**src/rtl/csa_accum_ctrl.sv**
```systemverilog
// Carry-save multi-beat accumulator: folds up to five masked operands per beat
// plus the redundant accumulator through a 7:3 tree and resolves on the last beat.
// Build option: define CSA_ACC_SIGNED_EN to sign-extend lanes (default zero-extends).

module tree_7_3 #(
  parameter int MAX = 24
) (
  input  logic [MAX-1:0] op [7],
  output logic [MAX-1:0] sum,
  output logic [MAX-1:0] carry
);

  // One full-adder row; the carry is pre-shifted and its MSB falls off,
  // which keeps every intermediate vector modulo 2^MAX.
  function automatic logic [2*MAX-1:0] csa(input logic [MAX-1:0] a,
                                            input logic [MAX-1:0] b,
                                            input logic [MAX-1:0] c);
    logic [MAX-1:0] s;
    logic [MAX-1:0] k;
    s = a ^ b ^ c;
    k = ((a & b) | (a & c) | (b & c)) << 1;
    return {s, k};
  endfunction

  logic [MAX-1:0] s1, c1, s2, c2, s3, c3, s4, c4;

  always_comb begin
    // NOTE: blocking assignments are correct here: this is combinational
    // logic and each line consumes the value computed on the line before.
    {s1, c1}     = csa(op[0], op[1], op[2]);
    {s2, c2}     = csa(op[3], op[4], op[5]);
    {s3, c3}     = csa(s1, c1, s2);
    {s4, c4}     = csa(s3, c3, c2);
    {sum, carry} = csa(s4, c4, op[6]);
  end

endmodule

module csa_accum_ctrl #(
  parameter int W  = 16,
  parameter int AW = 24,
  parameter int CW = 8
) (
  input  logic            clk,
  input  logic            rst_n,
  input  logic            in_valid,
  output logic            in_ready,
  input  logic [5*W-1:0]  in_data,
  input  logic [4:0]      in_mask,
  input  logic            in_last,
  output logic            out_valid,
  input  logic            out_ready,
  output logic [AW-1:0]   out_sum,
  output logic [CW-1:0]   out_cnt
);

  typedef enum logic [1:0] {
    ACCUM   = 2'd0,
    RESOLVE = 2'd1,
    OUT     = 2'd2
  } state_t;

  state_t state, state_nxt;

  logic [AW-1:0] acc_s, acc_c;
  logic [CW-1:0] cnt;

  logic accept;
  logic load_result;
  logic clear_acc;

  // ---------------------------------------------------------------- FSM
  always_ff @(posedge clk or negedge rst_n) begin
    if (!rst_n) state <= ACCUM;
    else        state <= state_nxt;
  end

  always_comb begin
    // NOTE: default first so every path assigns state_nxt and no latch is inferred.
    state_nxt = state;
    unique case (state)
      ACCUM:   if (in_valid && in_last) state_nxt = RESOLVE;
      RESOLVE: state_nxt = OUT;
      OUT:     if (out_ready) state_nxt = ACCUM;
      default: state_nxt = ACCUM;
    endcase
  end

  always_comb begin
    in_ready    = 1'b0;
    accept      = 1'b0;
    load_result = 1'b0;
    clear_acc   = 1'b0;
    unique case (state)
      ACCUM: begin
        in_ready = 1'b1;
        accept   = in_valid;
      end
      RESOLVE: load_result = 1'b1;
      OUT:     clear_acc   = out_ready;
      default: ;
    endcase
  end

  // ------------------------------------------------------- lane operands
  logic [AW-1:0] tree_op [7];
  logic [AW-1:0] tree_s, tree_c;
  logic [2:0]    pop;

  always_comb begin
    pop = '0;
    for (int k = 0; k < 5; k++) begin
      if (in_mask[k]) begin
`ifdef CSA_ACC_SIGNED_EN
        tree_op[k] = AW'($signed(in_data[k*W +: W]));
`else
        tree_op[k] = AW'(in_data[k*W +: W]);
`endif
        pop = pop + 3'd1;
      end else begin
        tree_op[k] = '0;
      end
    end
    tree_op[5] = acc_s;
    tree_op[6] = acc_c;
  end

  tree_7_3 #(.MAX(AW)) u_tree (
    .op    (tree_op),
    .sum   (tree_s),
    .carry (tree_c)
  );

  // Count is widened by one bit so the overflow into the top bit flags saturation.
  logic [CW:0]   cnt_wide;
  logic [CW-1:0] cnt_sat;

  always_comb begin
    cnt_wide = {1'b0, cnt} + (CW+1)'(pop);
    cnt_sat  = cnt_wide[CW] ? {CW{1'b1}} : cnt_wide[CW-1:0];
  end

  // ----------------------------------------------------------- datapath
  // NOTE: all state is sequential and uses <=; every register here is a
  // small flop (no memory arrays), so all of it is reset.
  always_ff @(posedge clk or negedge rst_n) begin
    if (!rst_n) begin
      acc_s <= '0;
      acc_c <= '0;
      cnt   <= '0;
    end else if (accept) begin
      acc_s <= tree_s;
      acc_c <= tree_c;
      cnt   <= cnt_sat;
    end else if (clear_acc) begin
      acc_s <= '0;
      acc_c <= '0;
      cnt   <= '0;
    end
  end

  always_ff @(posedge clk or negedge rst_n) begin
    if (!rst_n) begin
      out_valid <= 1'b0;
      out_sum   <= '0;
      out_cnt   <= '0;
    end else if (load_result) begin
      out_valid <= 1'b1;
      out_sum   <= acc_s + acc_c;
      out_cnt   <= cnt;
    end else if (clear_acc) begin
      out_valid <= 1'b0;
    end
  end

endmodule

```
**config.mk**
```make
export PLATFORM = asap7
export DESIGN_NAME = csa_accum_ctrl
export DESIGN_NICKNAME = d
export VERILOG_FILES = /design/src/rtl/csa_accum_ctrl.sv
export SDC_FILE = /design/constraint.sdc
export NUM_CORES = 1
export LEC_CHECK = 0
export ABC_CLOCK_PERIOD_IN_PS = 670
export BUFFER_PORTS_ARGS = -buffer_cell BUFx2_ASAP7_75t_R
export CAP_MARGIN = 10
export CORE_MARGIN = 1.2
export CORE_UTILIZATION = 54
export CORNER = WC
export DETAILED_ROUTE_END_ITERATION = 10
export HOLD_SLACK_MARGIN = 2.0
export MAX_ROUTING_LAYER = M5
export PLACE_DENSITY = 0.9
export SLEW_MARGIN = 20
export SYNTH_ARGS = -nofsm -noshare
export SYNTH_HDL_FRONTEND = slang
export SYNTH_HIERARCHICAL = 1
export SYNTH_MINIMUM_KEEP_SIZE = 0
export SYNTH_SLANG_ARGS = --single-unit
export TNS_END_PERCENT = 1
```
**constraint.sdc**
```tcl
# times in ps, capacitances in fF
create_clock -name clk -period 670 [get_ports clk]
set_input_delay 33.5 -clock clk [delete_from_list [all_inputs] [get_ports clk]]
set_output_delay 33.5 -clock clk [all_outputs]
set_load 0.5 [all_outputs]
```
# [Word-level counts from Yosys, hierarchy flattened]
# Index checks and enable logic that the tools add are counted.
[totals] regBits=91 inputBits=90 output_inout_bits=34 word_cells=82
[classes] addsub=6 n_eq_ne=4 mux=25 bitwise_logic=35 reduce_logical=5
[ops] cell="bitwise AND 23 bit" n=9
[ops] cell="OR 23 bit" n=9
[ops] cell="XOR 24 bit" n=6
[ops] cell="two-way mux 16 bit" n=5
[ops] cell="two-way mux 24 bit" n=3
[ops] cell="bitwise AND 16 bit" n=4
[ops] cell="XOR 16 bit" n=3
[ops] cell="bitwise AND 16 x 23 -> 23 bit" n=2
[ops] cell="adder 24 bit" n=1
[ops] cell="two-way mux 8 bit" n=3
[ops] cell="XOR 16 x 24 -> 24 bit" n=1
[ops] cell="OR 23 x 16 -> 23 bit" n=1
[ops] cell="adder 3 x 1 -> 3 bit, second input constant" n=4
[ops] cell="two-way mux 3 bit" n=4
[ops] cell="adder 8 x 3 -> 9 bit" n=1
[ops] cell="two-way mux 1 bit" n=7
[ops] cell="one-hot mux 2 bit (3 select lines)" n=1
[ops] cell="two-way mux 2 bit" n=2
[ops] cell="inequality test 2 bit, second input constant" n=2
[ops] cell="nonzero test 2 bit" n=2
[ops] cell="equality test 2 x 1 -> 1 bit, second input constant" n=1
[ops] cell="equality test 2 bit, second input constant" n=1
[ops] cell="zero test 2 bit" n=1
[ops] cell="AND reduction 2 bit" n=1
[ops] cell="logical AND 1 bit" n=1

# [Longest topological paths before layout]
[logic_depth] ltp_word=14 mapped_depth=12 ltp_nobuf=11

# [By module]
# Netlist, hierarchy kept.
[modules_own_cells] mod="csa_accum_ctrl" instances=1 cells_each=703 area_each_um2=93.531 seq_area_each_um2=34.496
[modules_own_cells] mod="tree_7_3" instances=1 cells_each=302 area_each_um2=32.776 seq_area_each_um2=0.000

# [Worst setup path after synthesis]
# No wires, ideal clock.
[synth_path] path_type="reg-to-reg" start="register acc_s[4]" end="register acc_s[4]" setup_ps=33.3 t_arrival_ps=648.4 required_ps=636.7 setup_slack_ps=-11.6 path_stages_with_launch=10 n_path_buf=1 period_less_slack_ps=681.6 cell_sequence="DFFASRHQNx1 -> INVx1 -> INVx1 -> FAx1 -> FAx1 -> FAx1 -> FAx1 -> INVx1 -> AO32x1 -> BUFx2"
[synth_via] elab_chain_cells=7
[synth_lines] element="from (decl)" line_no="65" rtl="logic [AW-1:0] acc_s, acc_c;"
[synth_lines] element="from (signal assigned)" line_no="152" rtl="acc_s <= tree_s;"
[synth_lines] element="XOR 16 x 24 -> 24 bit" line_no="20" rtl="s = a ^ b ^ c;"
[synth_lines] element="XOR 24 bit (5 in a row)" line_no="20"
[synth_lines] element="via tree_s[4]" line_no="107" rtl="logic [AW-1:0] tree_s, tree_c;"
[synth_lines] element="two-way mux 24 bit" line_no="151" rtl="end else if (accept) begin"
# The timed path passes the listed nets, and every way through them passes these cells.
# A chain may end at the register's enable or synchronous reset.

# [Worst setup path after layout]
[layout_path] start="register acc_s[9]" end="register acc_s[9]"
# The elaborated chain is that of the path after synthesis.

==> impl_metrics.json <==
{
  "synth_area_leaders": "DFFASRHQNx1 27%, FAx1 18%, INVx1 9.2%",
  "clk_latency_ps": 99,
  "finalCritPeriodShare_pct": 96.5,
  "mostFrequentLayoutCells": "265 x INVx1, 159 x BUFx2, 114 x FAx1",
  "whs_ps": 8.87,
  "drc": 0,
  "grt_pass1_vias": 8352,
  "coreArea_um2": 230,
  "vias": 8423,
  "cp_slowest_cell": "FAx1",
  "cpLargestDelayFamily": "adder cells",
  "ir_drop_mv": 2.42,
  "htree_num_levels": 3,
  "synth_flop_cell": "DFFASRHQNx1",
  "pin_count": 124,
  "worstMarginPinSlew_ps": 240,
  "io_buffers": 123,
  "crit_chain": "INVx1 > INVx1 > FAx1 > FAx1 > FAx1 > FAx1 > INVx1 > AO32x1",
  "worstSetupPathType": "reg2reg",
  "synth_top_area_share_pct": 27.3,
  "drt-total-wl_um": 2220,
  "track_usage_pct": 11.7,
  "setup_viol": 0,
  "rows": 56,
  "timing.critical_path.mode_cell": "FAx1",
  "path_clk_slew_ps": 41,
  "antennaDiodeCount": 0,
  "drt_pass1_iterations": 4,
  "path_buf_inv": 3,
  "nets": 1421,
  "synth_warnings": 33,
  "drive_gt1_share_pct": 34.7,
  "post_dp_cell_area_um2": 139,
  "die_w_um": 17.7,
  "post-place-cells": 1309,
  "gr-usage-m2_pct": 21.5,
  "worstSetupEndpointType": "flip-flop",
  "n_fill_cell": 1052,
  "hp-class": "in2reg",
  "area_growth_pct": 12.6,
  "detail-route-antenna-nets": 0,
  "cp_data_required_time_ps": 744,
  "powerDensity_nw_per_um2": 7360,
  "synth_seq_area_share_pct": 27.3,
  "relSlewSlack_pct": 24.9,
  "synth_top_area_cell": "DFFASRHQNx1",
  "start_util_pct": 54.9,
  "syn_area_per_cell_um2": 0.126,
  "critPathLaunchType": "flip-flop",
  "cts_buffers": 9,
  "gp_congestion": 0.615,
  "grt_busiest_layer": "M2",
  "hold_depth": 4,
  "fin_skew_ps": 6.66,
  "reg2reg_depth": 8,
  "cts_root_buf": "BUFx4",
  "fp.dieArea_um2": 313,
  "grt_util_m3_pct": 17.9,
  "fin_cells": 1334,
  "final_common_cell": "INVx1",
  "max_stage_delay_ps": 118,
  "postLayoutCellArea_um2": 142,
  "total_power_uw": 1050,
  "ys_seq_elements": 91,
  "arrival_ps": 721,
  "slew_viol_final": 0,
  "dieHeight_um": 17.7,
  "clockBufferDepth": 2,
  "vias_per_cell": 6.31,
  "dp_hpwl_um": 1860,
  "path_depth": 8,
  "grt_max_degree": 50,
  "fmax_mhz": 1550,
  "cp_max_fo": 2,
  "grt_overflow": 0,
  "min_period_ps": 647,
  "synth.distinct_cells": 45,
  "run_status": "finished, final reports clean",
  "async_flop_share_pct": 100,
  "p_leak_uw": 1.25,
  "drt_iter0_drc": 245,
  "cts_sinks": 91,
  "syn_area_um2": 126,
  "cts_tree": "done",
  "max-cap-violations": 0,
  "grt_pass1_wl_um": 3830,
  "m4_usage_pct": 2.43,
  "hold_viol_final": 0,
  "rsz0062_at_grt": "true",
  "wire_per_inst_um": 1.66,
  "synthCells": 1005
}
[cells by family (layout without fill, tap and decap cells)]
group           after synthesis  count (layout)  synth area share, %
buf+inv                     357             445                 14.8
simple gates                193             193                 13.7
compound gates              170             170                 16.2
fa+ha+maj                   133             133                 20.4
flops                        91              91                 27.3
xor+xnor                     58              58                 7.48
other cells                   3             132                0.104
[through the flow]
stage	util [%]	setup WS (ps)	TNS [ps]
2_1_floorplan	-	7.92	0
3_3_place_gp	60.6	8.48	0
3_5_place_dp	60.6	-3.74	-3.78
4_1_cts	61.8	5.27	0
5_1_grt	61.8	-6.17	-6.17
6_report	61.8	23.3	0
[final timing paths]
kind | from | end | slack, ps
hold / removal | out_ready | cnt[7] | 9
max in group asynchronous | rst_n | out_sum[22] | 525
setup / recovery | acc_s[9] | acc_s[9] | 23
setup reg to reg | acc_s[9] | acc_s[9] | 23
min in group asynchronous | rst_n | out_sum[9] | 13
hold reg to reg | out_sum[6] | out_sum[6] | 86
[worst register-to-register path, delay by kind of cell, from the launching register on]
kind	cells	stage delay (ps)
fa+ha+maj	4	408
flops	1	100
compound gates	1	38
buf+inv	3	76
[layout make-up]
cell class                 count  area, µm²  share of cell area (%)
clock buffer                  13       1.74                    1.22
clock inverter                 3      0.292                   0.205
inverter                     266       11.6                    8.19
multi-input combinational    554       73.0                    51.3
sequential                    91       34.5                    24.3
tap                          112       3.27                    2.30
tie                          132       5.77                    4.06
timing repair buffer         163       12.0                    8.45
[where the power goes]
part,switching (µW),internal [µW]
combinational,363,361
sequential,41.2,196
clock,43.7,40.6
total,448,598
[layer usage]
layer | routed length [µm] | up-vias
M1 | - | 3104
M2 | 757 | 4613
M3 | 1120 | 658
M4 | 286 | 48
M5 | 54 | 0
M6 | 0 | 0
M7 | 0 | -
[flip-flops by register name, indices dropped and copies added, names as in the netlist]
register,count
out_valid,1
cnt,8
state,2
acc_s,24
out_sum,24
out_cnt,8
acc_c,24
[cell usage after synthesis (all sizes together) (4+ instances only)]
library cell	n
AND2	103
AND3	12
AND4	5
AO21	34
AO211	4
AO221	7
AO32	49
AOI21	12
AOI211	4
BUF	91
DFFASRHQN	91
FA	114
INV	266
MAJ	19
NAND2	32
NOR2	7
OA21	30
OA211	8
OAI21	5
OAI22	5
OR2	15
OR3	13
XNOR2	29
XOR2	29
[what timing repair did]
action / CTS / global route
endpoints found under the hold margin: 68 / 0
setup buffers: 0 / 0
hold buffers: 9 / 0
setup endpoints to repair: 0 / 9
No activity file was read; power rests on OpenSTA's default activity.
